## src/rtl/register_pkg.sv

```systemverilog
// Shared types for the general register file.
// Holds access sizes, lane masks and register names.
package register_pkg;

  typedef enum logic [1:0] {
    SIZE_8  = 2'd0,
    SIZE_16 = 2'd1,
    SIZE_32 = 2'd2
  } access_size_t;

  localparam int EAX = 0;
  localparam int EBX = 1;
  localparam int ECX = 2;
  localparam int EDX = 3;
  localparam int ESI = 4;
  localparam int EDI = 5;
  localparam int EBP = 6;
  localparam int ESP = 7;

  // Byte lanes touched by an access; high selects the 15:8 alias.
  function automatic logic [3:0] lane_mask(
    input access_size_t size,
    input logic         high
  );
    logic [3:0] m;
    m = 4'b0000;
    unique case (1'b1)
      size == SIZE_8:  m = high ? 4'b0010 : 4'b0001;
      size == SIZE_16: m = 4'b0011;
      size == SIZE_32: m = 4'b1111;
      default:         m = 4'b0000;
    endcase
    return m;
  endfunction

endpackage

```

## src/rtl/register_read_port.sv

```systemverilog
// One read port of the register file.
// Extracts the sized field and registers the response.
module register_read_port
  import register_pkg::*;
(
  input  logic         clock,
  input  logic         reset,
  input  logic         accept,
  input  access_size_t size,
  input  logic         high,
  input  logic [31:0]  word,
  output logic         rsp_valid,
  output logic [31:0]  rsp_data
);

  logic [31:0] data;

  // Zero-extend the selected field of the source word.
  always_comb begin
    data = '0;
    unique case (1'b1)
      size == SIZE_8:  data[7:0]  = high ? word[15:8] : word[7:0];
      size == SIZE_16: data[15:0] = word[15:0];
      default:         data       = word;
    endcase
  end

  // Response one cycle after accept; data holds between reads.
  always_ff @(posedge clock or negedge reset) begin
    if (!reset) begin
      rsp_valid <= 1'b0;
      rsp_data  <= '0;
    end else begin
      rsp_valid <= accept;
      if (accept)
        rsp_data <= data;
    end
  end

endmodule

```

## src/rtl/general_register_file.sv

```systemverilog
// Multi-port register file with busy scoreboard.
// Byte-lane merged writes are forwarded to same-cycle reads.
module general_register_file
  import register_pkg::*;
#(
  parameter int REG_COUNT   = 8,
  parameter int READ_PORTS  = 2,
  parameter int WRITE_PORTS = 2,
  localparam int IW = $clog2(REG_COUNT)
) (
  input  logic           clock,
  input  logic           reset,
  input  logic           wr_valid     [WRITE_PORTS],
  input  logic [IW-1:0]  wr_index     [WRITE_PORTS],
  input  access_size_t   wr_size      [WRITE_PORTS],
  input  logic [31:0]    wr_data      [WRITE_PORTS],
  input  logic           wr_release   [WRITE_PORTS],
  input  logic           rd_req_valid [READ_PORTS],
  output logic           rd_req_ready [READ_PORTS],
  input  logic [IW-1:0]  rd_index     [READ_PORTS],
  input  access_size_t   rd_size      [READ_PORTS],
  output logic           rd_rsp_valid [READ_PORTS],
  output logic [31:0]    rd_rsp_data  [READ_PORTS],
  input  logic           rsv_valid,
  input  logic [IW-1:0]  rsv_index,
  output logic           rsv_ready,
  output logic [REG_COUNT-1:0] busy
);

  function automatic logic in_range(input logic [IW-1:0] idx);
    return int'(idx) < REG_COUNT;
  endfunction

  function automatic logic high_byte(
    input access_size_t s,
    input logic [IW-1:0] idx
  );
    return s == SIZE_8 && int'(idx) >= 4 && int'(idx) < 8;
  endfunction

  function automatic logic [IW-1:0] map_index(
    input access_size_t s,
    input logic [IW-1:0] idx
  );
    return high_byte(s, idx) ? (idx & ~IW'(4)) : idx;
  endfunction

  logic [31:0]          regs      [REG_COUNT];
  logic [31:0]          regs_next [REG_COUNT];
  logic [3:0]           w_mask    [WRITE_PORTS];
  logic [31:0]          w_data    [WRITE_PORTS];
  logic [IW-1:0]        w_phys    [WRITE_PORTS];
  logic [REG_COUNT-1:0] release_hit;
  logic [REG_COUNT-1:0] busy_next;

  // Per-port lane mask, target register and lane-aligned data.
  always_comb begin
    for (int p = 0; p < WRITE_PORTS; p++) begin
      w_phys[p] = map_index(wr_size[p], wr_index[p]);
      w_mask[p] = (wr_valid[p] && in_range(wr_index[p]))
                ? lane_mask(wr_size[p],
                            high_byte(wr_size[p], wr_index[p]))
                : 4'b0000;
      w_data[p] = high_byte(wr_size[p], wr_index[p])
                ? {wr_data[p][23:0], 8'h00}
                : wr_data[p];
    end
  end

  // Lane merge; later (higher) ports overwrite earlier ones.
  always_comb begin
    regs_next = regs;
    for (int p = 0; p < WRITE_PORTS; p++)
      for (int b = 0; b < 4; b++)
        if (w_mask[p][b])
          regs_next[w_phys[p]][b*8 +: 8] = w_data[p][b*8 +: 8];
  end

  // Registers released by a write this cycle.
  always_comb begin
    release_hit = '0;
    for (int p = 0; p < WRITE_PORTS; p++)
      if (wr_valid[p] && wr_release[p] && in_range(wr_index[p]))
        release_hit[wr_index[p]] = 1'b1;
  end

  assign rsv_ready = !in_range(rsv_index) ||
                     !busy[rsv_index] ||
                     release_hit[rsv_index];

  // Release first, then reserve, so a same-cycle pair stays busy.
  always_comb begin
    busy_next = busy & ~release_hit;
    if (rsv_valid && rsv_ready && in_range(rsv_index))
      busy_next[rsv_index] = 1'b1;
  end

  // Storage and scoreboard state.
  always_ff @(posedge clock or negedge reset) begin
    if (!reset) begin
      regs <= '{default: '0};
      busy <= '0;
    end else begin
      regs <= regs_next;
      busy <= busy_next;
    end
  end

  for (genvar i = 0; i < READ_PORTS; i++) begin : g_rd
    logic        ok;
    logic        hi;
    logic [31:0] word;

    assign ok   = in_range(rd_index[i]);
    assign hi   = high_byte(rd_size[i], rd_index[i]);
    assign word = ok ? regs_next[map_index(rd_size[i], rd_index[i])]
                     : 32'h0;

    assign rd_req_ready[i] = !ok || !busy[rd_index[i]] ||
                             release_hit[rd_index[i]];

    register_read_port u_port (
      .clock     (clock),
      .reset     (reset),
      .accept    (rd_req_valid[i] && rd_req_ready[i]),
      .size      (rd_size[i]),
      .high      (hi),
      .word      (word),
      .rsp_valid (rd_rsp_valid[i]),
      .rsp_data  (rd_rsp_data[i])
    );
  end

endmodule

```

## config.mk

```make
export PLATFORM = asap7
export DESIGN_NAME = general_register_file
export DESIGN_NICKNAME = d
export VERILOG_FILES = /design/src/rtl/register_pkg.sv /design/src/rtl/register_read_port.sv /design/src/rtl/general_register_file.sv
export SDC_FILE = /design/constraint.sdc
export NUM_CORES = 1
export LEC_CHECK = 0
export BUFFER_PORTS_ARGS = -buffer_cell BUFx2_ASAP7_75t_R
export CORE_MARGIN = 1
export CORE_UTILIZATION = 55
export CORNER = BC
export DETAILED_ROUTE_END_ITERATION = 10
export PLACE_DENSITY = 0.75
export SLEW_MARGIN = 25
export SYNTH_ARGS = -nofsm -noshare
export SYNTH_HDL_FRONTEND = slang
export SYNTH_SLANG_ARGS = --single-unit
```

## constraint.sdc

```tcl
# times in ps, capacitances in fF
create_clock -name clock -period 420 [get_ports clock]
set_input_delay 21 -clock clock [delete_from_list [all_inputs] [get_ports clock]]
set_output_delay 21 -clock clock [all_outputs]
set_load 5 [all_outputs]
```

* After elaboration in Yosys (flattened, before gate mapping)
Index checks and enable logic that the tools add are counted.
** Storage, ports and cells
- Bits of input ports :: 96
- Register bits :: 330
- Logic and storage cells :: 150
- Output and inout bits :: 77
** Cells by class
- Order comparisons :: 18
- Bitwise gates (word level) :: 8
- Muxes and demuxes :: 79
- Eq/ne operators :: 6
- Reductions and logical operators :: 26
** Operator list (count)
- bitwise mux 256 bit :: 8
- 2-to-1 mux 256 bit :: 8
- demux 32 bit (select 3 bit) :: 8
- 2-to-1 mux 32 bit :: 8
- binary-select mux 32 bit (select 3 bit) :: 2
- 2-to-1 mux 8 bit :: 11
- 2-to-1 mux 16 bit :: 4
- 2-to-1 mux 24 bit :: 2
- one-hot mux 4 bit (3 select lines) :: 2
- < comparator 3 x 4 -> 1 bit (second input constant) :: 5
- binary-select mux 1 bit (select 3 bit) :: 6
- >= comparator 4 bit (second input constant) :: 4
- inverter 3 -> 4 bit :: 4
- bitwise OR 8 bit :: 2
- logical AND 1 bit :: 14
- >= comparator 3 bit (second input constant) :: 4
- 2-to-1 mux 3 bit :: 4
- demux 1 bit (select 3 bit) :: 3
- >= comparator 3 x 1 -> 1 bit (second input constant) :: 3
- 2-to-1 mux 1 bit :: 9
- AND 8 bit :: 1
- == test 2 x 1 -> 1 bit (second input constant) :: 4
- zero test 2 bit :: 4
- < comparator 4 x 1 -> 1 bit (second input constant) :: 2
- other kinds (7) :: 15

* Depth between registers and ports, before layout
Gate-level depths: netlist of run 1.
- Word-level depth :: 29
- Depth in mapped cells :: 11
- Depth with buffers taken out :: 8

* Modules after synthesis
From an unflattened synthesis of run 1, not the netlist that was laid out.
** Second synthesis, totals
- Cell total of the unflattened synthesis :: 2797
- Area, all modules :: 371.309 µm²
** By module, submodules not included
- general_register_file :: cells an instance 2473, sequential area each 100.077 µm², area an instance 325.178 µm², instances 1
- register_read_port :: cells an instance 162, sequential area each 12.510 µm², area an instance 23.066 µm², instances 2

* Least setup slack after synthesis of run 1
Ideal clock, no wire load.
- Kind :: input -> register
- Start :: in wr_size[3] (netlist bit)
- End :: reg g_rd[0].u_port.rsp_data[5]
- Required time :: 405.3 ps
- Arrival :: 233.4 ps
- Stages :: 10
- Setup slack :: 171.8 ps
- Path buffers :: 3
- Cell sequence :: BUFx6f -> AND2x4 -> BUFx6f -> OR5x1 -> BUFx6f -> AO32x1 -> OA211x2 -> OR5x1 -> NAND2x1 -> OA31x2
** On the way
- Longest elaborated chain between the ends :: 29
- Elaborated cells between the ends (all ways) :: 40
- Those cells by class :: 2 x order compare; 2 x eq/ne; 32 x mux; 1 x bitwise; 3 x reduce/logical
** Ends and longest elaborated chain
- start: declaration :: RTL line general_register_file.sv:15 : input access_size_t wr_size [WRITE_PORTS],
- zero test 2 bit :: RTL line register_pkg.sv:28, general_register_file.sv:38
- logical AND 1 bit :: RTL line general_register_file.sv:38 : return s == SIZE_8 && int'(idx) >= 4 && int'(idx) < 8;
- 2-to-1 mux 3 bit :: RTL line general_register_file.sv:45 : return high_byte(s, idx) ? (idx & ~IW'(4)) : idx;
- inverter 3 -> 4 bit (implied by the code) :: RTL line general_register_file.sv:76 : regs_next[w_phys[p]][b*8 +: 8] = w_data[p][b*8 +: 8];
- >= comparator 4 bit (implied by the code) / < comparator 4 x 1 -> 1 bit (equally long branches) :: RTL line general_register_file.sv:76
- logical AND 1 bit (implied by the code) :: RTL line general_register_file.sv:76
- 2-to-1 mux 8 bit (implied by the code) :: RTL line general_register_file.sv:76
- demux 32 bit (select 3 bit) :: RTL line general_register_file.sv:76
- [... 12 more ...]
- bitwise mux 256 bit :: RTL line general_register_file.sv:76
- 2-to-1 mux 256 bit (*) :: RTL line general_register_file.sv:75 : if (w_mask[p][b])
- bitwise mux 256 bit :: RTL line general_register_file.sv:76
- 2-to-1 mux 256 bit (*) :: RTL line general_register_file.sv:75
- binary-select mux 32 bit (select 3 bit) (*) :: RTL line general_register_file.sv:116 : assign word = ok ? regs_next[map_index(rd_size[i], rd_index[i])]
- 2-to-1 mux 32 bit (implied by the code) (*) (2 in series) :: RTL line general_register_file.sv:116
- 2-to-1 mux 8 bit :: RTL line register_read_port.sv:22 : size == SIZE_8: data[7:0] = high ? word[15:8] : word[7:0];
- 2-to-1 mux 8 bit (*) :: RTL line register_read_port.sv:21 : unique case (1'b1)
- end signal: assignment :: RTL line register_read_port.sv:36 : rsp_data <= data;
- end: declaration :: RTL line register_read_port.sv:13 : output logic [31:0] rsp_data
Every way passes the cells marked *; elsewhere a longest branch is shown, timed or not. The select of a mux whose other input is x is not followed.
A chain may end at the register's enable or synchronous reset.

* Worst setup path after layout of run 1
- Start :: in rd_index[3] (netlist bit)
- End :: reg g_rd[0].u_port.rsp_data[0]
** On the way
- Longest elaborated chain between the ends :: 9
- Elaborated cells between the ends (all ways) :: 16
- Those cells by class :: 1 x order compare; 10 x mux; 1 x bitwise; 4 x reduce/logical
** Ends and longest elaborated chain
- start: declaration :: RTL line general_register_file.sv:20 : input logic [IW-1:0] rd_index [READ_PORTS],
- >= comparator 3 bit :: RTL line general_register_file.sv:38
- logical AND 1 bit :: RTL line general_register_file.sv:38
- 2-to-1 mux 3 bit :: RTL line general_register_file.sv:45
- inverter 3 -> 4 bit (implied by the code) :: RTL line general_register_file.sv:116
- binary-select mux 32 bit (select 3 bit) :: RTL line general_register_file.sv:116
- 2-to-1 mux 32 bit (implied by the code) (2 in series) :: RTL line general_register_file.sv:116
- 2-to-1 mux 8 bit :: RTL line register_read_port.sv:22
- 2-to-1 mux 8 bit :: RTL line register_read_port.sv:21
Parallel ways exist; a longest one is shown, timed or not. The select of a mux whose other input is x is not followed.

==> impl_metrics.yaml, run 1 <==
outcome:
  status: "finished clean"
cts:
  numCtsBuffers: 20
  cts_setup_buffers: 0
  htree_num_levels: 1
  cts_sinks: 330
  clockBufferDepth: 3
  cts_tree: "built"
  clkTransAtPathRegs_ps: 14
  cts-root-buf: "BUFx8"
  postCtsHoldBufs: 100
  clk_latency_ps: 75
  post_cts_resize_count: 0
logic_synthesis:
  synth-async-reset-ratio_pct: 100
  seq_area_frac_synth_pct: 31.3
  yosys-top-cells-count: "330 x DFFASRHQNx1, 230 x NAND2x1, 228 x BUFx2"
  synthDistinctLibCells: 52
  yosysWarnings: 1
  synth-main-ff-cell: "DFFASRHQNx1"
  avgSynthCellArea_um2: 0.137
  synth.area.top_cells: "DFFASRHQNx1 31%, OA21x2 5.5%, AO221x1 5.4%"
  synth_cells: 2915
  synthesis.area_um2: 399
  synth_largest_area_cell: "DFFASRHQNx1"
  synth.ff_latch_count: 330
  synth_top_area_share_pct: 31.3
  yosysMostFrequentCell: "DFFASRHQNx1"
power:
  p_sw_share_pct: 37.5
  clkPwrFrac_pct: 19.8
  p_int_w: 0.00310
  vdd_ir_drop_max_mv: 5.17
  seq_power_share_pct: 34.9
  powerDensity_nw_per_um2: 11500
  netSwitchingPower_w: 0.00186
  power_frac_comb_pct: 45.3
  p_leak_nw: 206
placement:
  dpl_worst_slack_ps: 76.0
  gp_congestion: 0.677
  portBuffers: 172
  hpwl_um: 10000
drt:
  first_iter_violations: 1567
  firstDrtPassIters: 7
  via_per_inst: 10.2
  wl_um: 14500
  num_vias: 36300
  wire_per_inst_um: 4.07
  drc: 0
  final_antenna_net_count: 0
  m4_length_um: 3480
  routed.top_layer: "M7"
  wl_m2_um: 3920
  wl_m3_um: 6480
sta:
  worst_slack_ps: 94.5
  drv_slew: 0
  fmax_ghz: 3.07
  rsz0062_at_grt: "no"
  slew_headroom_pct: 19.0
  finalHoldViolCount: 0
  finalCriticalPeriod_ps: 326
  worstMarginPinSlew_ps: 259
  final.period_utilization_pct: 77.5
  setup_tns_ps: 0
  finClkSkew_ps: 9.38
  finalSetupViolations: 0
setup_path:
  crit_fanout: 61
  r2r_cells: 7
  crit_start: "rd_index[3]"
  r2r-start: "busy[7]"
  regToRegSetupSlack_ps: 129
  cp.arrival_ps: 381
  rr_endpoint: "g_rd[1].u_port.rsp_data[1]"
  required_ps: 476
  critPathKind: "in2reg"
  start_kind: "primary input"
  endpoint: "g_rd[0].u_port.rsp_data[0]"
  cp-end-kind: "register"
hold_path:
  hold_path.class: "in2reg"
cells_and_area:
  drive_above_1_share_pct: 31.5
  area_growth_pct: 8.10
  nNetsFinal: 3407
  antenna_cells: 0
global_routing:
  grt_pass1_vias: 30300
  grt.total_usage_pct: 20.0
  grt_pass1_wl_um: 20100
  grt_max_degree: 79
  grt_overflow: 0
job:
  cap_violations: 0
die:
  rows: 99
  coreArea_um2: 719
  die_w_um: 28.9
  initial_utilization_pct: 55.5
  die_area_um2: 838
  die_height_um: 28.9
  ioPinCount: 173
[per-stage QoR]
step	hold WS [ps]	instances	util [%]	instance area (µm²)	power (W)
final	1.28	3571	60.0	432	0.00495
after global routing	1.20	3571	60.0	432	0.00503
after CTS	0.0792	3571	60.0	432	0.00489
after detailed placement	23.2	3437	57.9	416	0.00391
after global placement	23.3	3437	57.9	416	0.00388
after floorplan	4.10	3244	-	414	0.00352
[cell type report]
| type | count | area [µm²] |
|---|---|---|
| clock inverter | 6 | 0.744 |
| clock buffer | 28 | 7.60 |
| tap | 248 | 7.23 |
| timing repair buffer | 336 | 26.0 |
| sequential | 330 | 125 |
| inverter | 221 | 9.78 |
| fill | 3604 | 287 |
| multi-input combinational | 2072 | 241 |
| tie | 330 | 14.4 |
[logic make-up after synthesis]
kind of cell / share of synthesized area [%]
and+or+nand+nor: 19.8
buffers and inverters: 8.37
other: 0.0110
xor gates and xnor gates: 0.168
AOI/OAI and AO/OA: 40.4
DFF: 31.3
[worst min-delay path by stage]
stage	slack (ps)	endpoint	startpoint	depth (start not counted)
after detailed placement	23	regs[98]	reset	1
final	1	regs[225]	wr_valid[1]	3
after floorplan	4	busy[0]	reset	0
after global routing	1	regs[161]	wr_data[33]	4
after CTS	0.08	regs[54]	wr_data[54]	4
after global placement	23	regs[35]	reset	1
[registers in the layout (all words and copies together), names as in the netlist]
signal	cells
busy	8
regs	256
g_rd.u_port.rsp_data	64
g_rd.u_port.rsp_valid	2
[layer usage]
metal	vias to the layer above	GRT usage (%)
M4	689	12.5
M6	2	0.554
M2	19000	44.0
M5	50	4.18
M7	-	0.0535
M3	5111	37.9
M1	11400	-
[worst max-delay path: stages]
cell and delay (ps):
BUFx2 36, BUFx6f 36, NOR2x1 97, AO33x2 59, NOR3x1 18, OA31x2 25
[power groups by stage]
stage	sequential [W]	combinational (W)	clock, W
finish	0.00173	0.00225	0.000980
global route	0.00174	0.00229	0.00100
CTS	0.00173	0.00219	0.000970
detailed placement	0.00175	0.00216	0
global placement	0.00175	0.00213	0
floorplan	0.00172	0.00180	0
[placed cells by master, fill, tap and decap left out, drive strengths merged, types with 40 or more instances in the layout]
cell type  count
OA211         58
AO32         126
NAND2        231
TIEHI        330
DFFASRHQN    330
INV          226
OA21         215
BUF          364
OR3          125
AND3         115
AO221        149
OR2           40
AO21         187
AO31          69
NOR2          68
AND2         142
AOI21        103
OA31          44
OAI21         94
No activity file was read; power rests on OpenSTA's default activity.
==> run 2, diff against run 1 <==
Settings changed: PLACE_DENSITY 0.75 to 0.78.
Clock period 420 ps to 294 ps, I/O delays scaled along.
==> impl_metrics.yaml, run 2 (same netlist as run 1, synthesis figures left out) <==
global_routing:
  grtUsagem2_pct: 44.6
  grt.total_usage_pct: 20.8
  grt_pass1_wl_um: 20900
  m3_usage_pct: 38.0
  grtUsagem4_pct: 13.9
  grt_overflow: 0
  grt_pass1_vias: 32100
  grt_max_degree: 57
  grt.busiest_layer: "M2"
cts:
  cts-root-buf: "BUFx8"
  cts_sinks: 330
  post_cts_resize_count: 0
  numCtsBuffers: 20
  clk_latency_ps: 76
  cts_setup_buffers: 0
  cts_tree: "built"
  htree_num_levels: 1
  postCtsHoldBufs: 180
  clockBufferDepth: 3
  clkTransAtPathRegs_ps: 14
drt:
  num_vias: 37700
  via_per_inst: 10.0
  final_antenna_net_count: 0
  firstDrtPassIters: 8
  wire_per_inst_um: 4.00
  drc: 0
  first_iter_violations: 1632
  wl_um: 15100
job:
  cap_violations: 0
cells_and_area:
  top_regs: "regs: 256 flops, g_rd.u_port.rsp_data: 64 flops, busy: 8 flops"
  area_growth_pct: 12.7
  layout_common_cells: "352 x BUFx2, 330 x DFFASRHQNx1, 330 x TIEHIx1"
  multiInputGateArea_um2: 241
  nNetsFinal: 3595
  largest_reg_flops: 256
  regArea_um2: 125
  regMostFlops: "regs"
  fill_cells: 3571
  layout_commonest_cell: "BUFx2"
  antenna_cells: 0
  drive_above_1_share_pct: 35.2
die:
  die_height_um: 28.9
  ioPinCount: 173
  initial_utilization_pct: 55.5
  rows: 99
  coreArea_um2: 719
  die_w_um: 28.9
  die_area_um2: 838
setup_path:
  r2r_cells: 8
  critPathKind: "reg2out"
  start_kind: "register"
  regToRegSetupSlack_ps: 37
  crit_fanout: 3
  rr_endpoint: "g_rd[1].u_port.rsp_data[30]"
  required_ps: 279
  r2r-start: "busy[7]"
  cp.arrival_ps: 245
  cp-end-kind: "output pin"
placement:
  portBuffers: 172
  dpl_worst_slack_ps: 10.9
  gp_congestion: 0.691
  hpwl_um: 10500
power:
  power.total_w: 0.00724
  powerDensity_nw_per_um2: 16100
  p_leak_nw: 226
  vdd_ir_drop_max_mv: 8.45
hold_path:
  hold_path.class: "in2reg"
  hold_depth: 5
  worst_hold_path.endpoint: "busy[1]"
  holdCritStartpoint: "rsv_index[0]"
sta:
  worstMarginPinSlew_ps: 226
  slew_headroom_pct: 29.4
  fmax_ghz: 3.85
  finalCriticalPeriod_ps: 260
  finalHoldViolCount: 0
  drv_slew: 0
  finalSetupViolations: 0
  worst_slack_ps: 34.2
  setup_tns_ps: 0
  rsz0062_at_grt: "no"
  final.period_utilization_pct: 88.4
  finClkSkew_ps: 8.68
outcome:
  status: "finished clean"
==> run 2: area by class of cell <==
cell class,instances,share of cell area (%)
Sequential cell,330,27.8
Multi-Input combinational cell,2072,53.5
Clock inverter,4,0.133
Tap cell,248,1.61
Inverter,221,2.17
Clock buffer,31,1.84
Timing Repair Buffer,524,9.77
Tie cell,330,3.21
==> run 2: where the power goes <==
part	internal (W)	switching (W)	total [W]	leakage (nW)
sequential	0.00226	0.000204	0.00247	39.3
combinational	0.00147	0.00183	0.00330	178
clock	0.000805	0.000671	0.00148	8.55
total	0.00454	0.00270	0.00724	226
==> run 2: critical path: stages, from the launching register on <==
cell         delay, ps
DFFASRHQNx1         52
AO221x1             32
AND2x2              18
AO221x1             30
AND2x2              21
BUFx2               19
==> run 2: worst max-delay path by stage <==
stage	from	endpoint	slack (ps)	depth (start not counted)
final	busy[7]	rd_req_ready[0]	34	5
after global routing	busy[7]	rd_req_ready[0]	30	5
after CTS	busy[7]	rd_req_ready[0]	36	5
after detailed placement	wr_index[3]	g_rd[1].u_port.rsp_data[23]	11	10
after global placement	wr_size[0]	g_rd[1].u_port.rsp_data[19]	16	8
after floorplan	wr_size[3]	g_rd[0].u_port.rsp_data[5]	52	10
==> run 2: routing by layer <==
layer	wire, µm	vias to the layer above
M7	12	-
M6	60	8
M5	856	83
M4	3830	932
M3	6510	5418
M2	3780	19500
M1	-	11800
==> run 2: per-stage QoR <==
step           instance area [µm²]  std cells  hold WS (ps)  util [%]
2_1_floorplan                  414       3244         -2.20         -
3_3_place_gp                   428       3545          27.3      59.6
3_5_place_dp                   428       3545          26.4      59.6
4_1_cts                        450       3760        0.0870      62.6
5_1_grt                        450       3760         0.715      62.6
6_report                       450       3760          1.63      62.6
==> run 3, diff against run 2 <==
Settings changed: ABC_AREA set to 1, CTS_CLUSTER_SIZE set to 25.
==> impl_metrics.yaml, run 3 <==
setup_path:
  cp_cell_sequence: "INVx1 -> AOI21x1 -> OAI21x1 -> AOI21x1 -> OAI21x1 -> BUFx2 -> BUFx6f -> NOR2x1 -> NAND2x1 -> OAI21x1"
  crit_slowest_cell: "DFFASRHQNx1"
  cp-end-kind: "register"
  crit_top_cell: "OAI21x1"
  required_ps: 355
  critPathTopFamily: "simple AND/OR/NAND/NOR gates"
  crit_buf_inv: 3
  cp.arrival_ps: 315
  critPathKind: "reg2reg"
  cpPeakStageDelay_ps: 47
  start_kind: "register"
  crit_fanout: 13
sta:
  final.period_utilization_pct: 86.2
  finalCriticalPeriod_ps: 253
  drv_slew: 0
  finalHoldViolCount: 0
  finalSetupViolations: 0
  rsz0062_at_grt: "no"
  worst_slack_ps: 40.6
  setup_tns_ps: 0
  worstMarginPinSlew_ps: 270
  fmax_ghz: 3.95
  finClkSkew_ps: 7.83
  slew_headroom_pct: 15.6
logic_synthesis:
  synth.ff_latch_count: 330
  synth_largest_area_cell: "DFFASRHQNx1"
  yosysWarnings: 1
  synth.area.top_cells: "DFFASRHQNx1 31%, OAI21x1 16%, NAND2x1 11%"
  synthesis.area_um2: 402
  synth-main-ff-cell: "DFFASRHQNx1"
  yosysMostFrequentCell: "OAI21x1"
  synthDistinctLibCells: 36
  synth-async-reset-ratio_pct: 100
  seq_area_frac_synth_pct: 31.1
  synth_top_area_share_pct: 31.1
  synth_cells: 3264
  yosys-top-cells-count: "544 x OAI21x1, 504 x NAND2x1, 360 x INVx1"
  avgSynthCellArea_um2: 0.123
drt:
  wire_per_inst_um: 3.00
  wl_m3_um: 6380
  via_per_inst: 8.07
  first_iter_violations: 584
  m4_length_um: 1950
  wl_m2_um: 3490
  num_vias: 33600
  wl_um: 12500
  drc: 0
  final_antenna_net_count: 0
  firstDrtPassIters: 6
placement:
  dp_cells: 3928
  gp_congestion: 0.682
  dpl_worst_slack_ps: 9.72
  hpwl_um: 8840
  portBuffers: 172
cells_and_area:
  drive_above_1_share_pct: 23.8
  regArea_um2: 125
  antenna_cells: 0
  fin_cells: 4159
  post-route-util_pct: 63.2
  nNetsFinal: 3995
  layout_common_cells: "544 x OAI21x1, 504 x NAND2x1, 369 x BUFx2"
  fill_cells: 3977
  multiInputGateArea_um2: 241
  largest_reg_flops: 256
  top_regs: "regs: 256 flops, g_rd.u_port.rsp_data: 64 flops, busy: 8 flops"
  area_growth_pct: 13.5
  layout_commonest_cell: "OAI21x1"
  regMostFlops: "regs"
die:
  ioPinCount: 173
  rows: 99
  initial_utilization_pct: 55.7
  coreArea_um2: 722
  die_area_um2: 843
  die_w_um: 29.0
  die_height_um: 29.0
hold_path:
  hold_path.class: "in2reg"
cts:
  htree_num_levels: 1
  cts_setup_buffers: 0
  post_cts_resize_count: 0
  postCtsHoldBufs: 197
  cts_tree: "built"
  numCtsBuffers: 20
  clk_latency_ps: 72
  clkTransAtPathRegs_ps: 15
  cts-root-buf: "BUFx8"
  cts_sinks: 330
  clockBufferDepth: 3
global_routing:
  grt.total_usage_pct: 17.5
  grt_pass1_vias: 29000
  grt_pass1_wl_um: 17900
  grt_max_degree: 72
  grt_overflow: 0
outcome:
  status: "finished clean"
power:
  p_leak_nw: 235
  powerDensity_nw_per_um2: 16100
  power.total_w: 0.00733
  vdd_ir_drop_max_mv: 9.90
job:
  cap_violations: 0
[run 3: cell types whose count changed in the layout (fill, tap and decap cells not counted), moves of 119 or more]
cell / previous run / this run
AOI21x1: 103 / 323
AO32x1: 126 / 1
OAI21x1: 94 / 544
NOR2x1: 66 / 283
NAND2x1: 230 / 504
AO221x1: 149 / 3
INVx1: 215 / 356
OR3x1: 125 / 6
[run 3: path summary, 6_finish.rpt]
check,startpoint,endpoint,slack [ps],cells past startpoint
hold / removal,wr_data[3],regs[3],4,5
hold reg to reg,g_rd[1].u_port.rsp_data[6],g_rd[1].u_port.rsp_data[6],49,2
setup reg to reg,busy[3],g_rd[0].u_port.rsp_data[13],41,10
setup / recovery,busy[3],g_rd[0].u_port.rsp_data[13],41,10
max in group asynchronous,reset,regs[36],166,7
min in group asynchronous,reset,g_rd[0].u_port.rsp_data[17],7,6
[run 3: cell type report]
cell class	count	area share [%]
clock inverters	3	0.0575
well taps	248	1.59
tie cells	330	3.16
clock buffers	31	1.75
multi-input cells	2322	52.9
inverters	381	3.76
flip-flops and latches	330	27.4
repair buffers	514	9.34
[run 3: where the power goes]
group	leakage, nW	switching, W	internal [W]
Combinational	188	0.00214	0.00130
Sequential	39.2	0.000215	0.00226
Clock	8.02	0.000647	0.000762
[run 3: worst register-to-register path: stages, from the launching register on]
cell	delay (ps)
DFFASRHQNx1	47
INVx1	24
AOI21x1	15
OAI21x1	13
AOI21x1	12
OAI21x1	11
BUFx2	15
BUFx6f	16
NOR2x1	56
NAND2x1	25
OAI21x1	8
[run 3: through the flow]
stage	area (µm²)	hold slack (ps)
final	456	3.77
after CTS	456	0.258
after detailed placement	434	12.1
after floorplan	416	-2.20
after global placement	434	17.3
after global routing	456	2.18
[run 3: routing by layer]
layer	vias up	track usage (%)	part of all wire [%]
M2	18300	38.3	28
M3	3289	37.7	51
M7	-	0.193	0.13
M4	460	4.31	16
M5	4	4.89	5.1
M1	11500	-	-
M6	2	0.00738	0.016
[run 3: cells by family (layout without fill, tap and decap cells)]
group,Yosys count,in the layout,synth area share (%)
AO/OA/AOI/OAI,1228,1228,35.0
flip-flops,330,330,31.1
AND/OR/NAND/NOR,1094,1094,25.1
other,1,330,0.0109
buffers and inverters,611,929,8.83
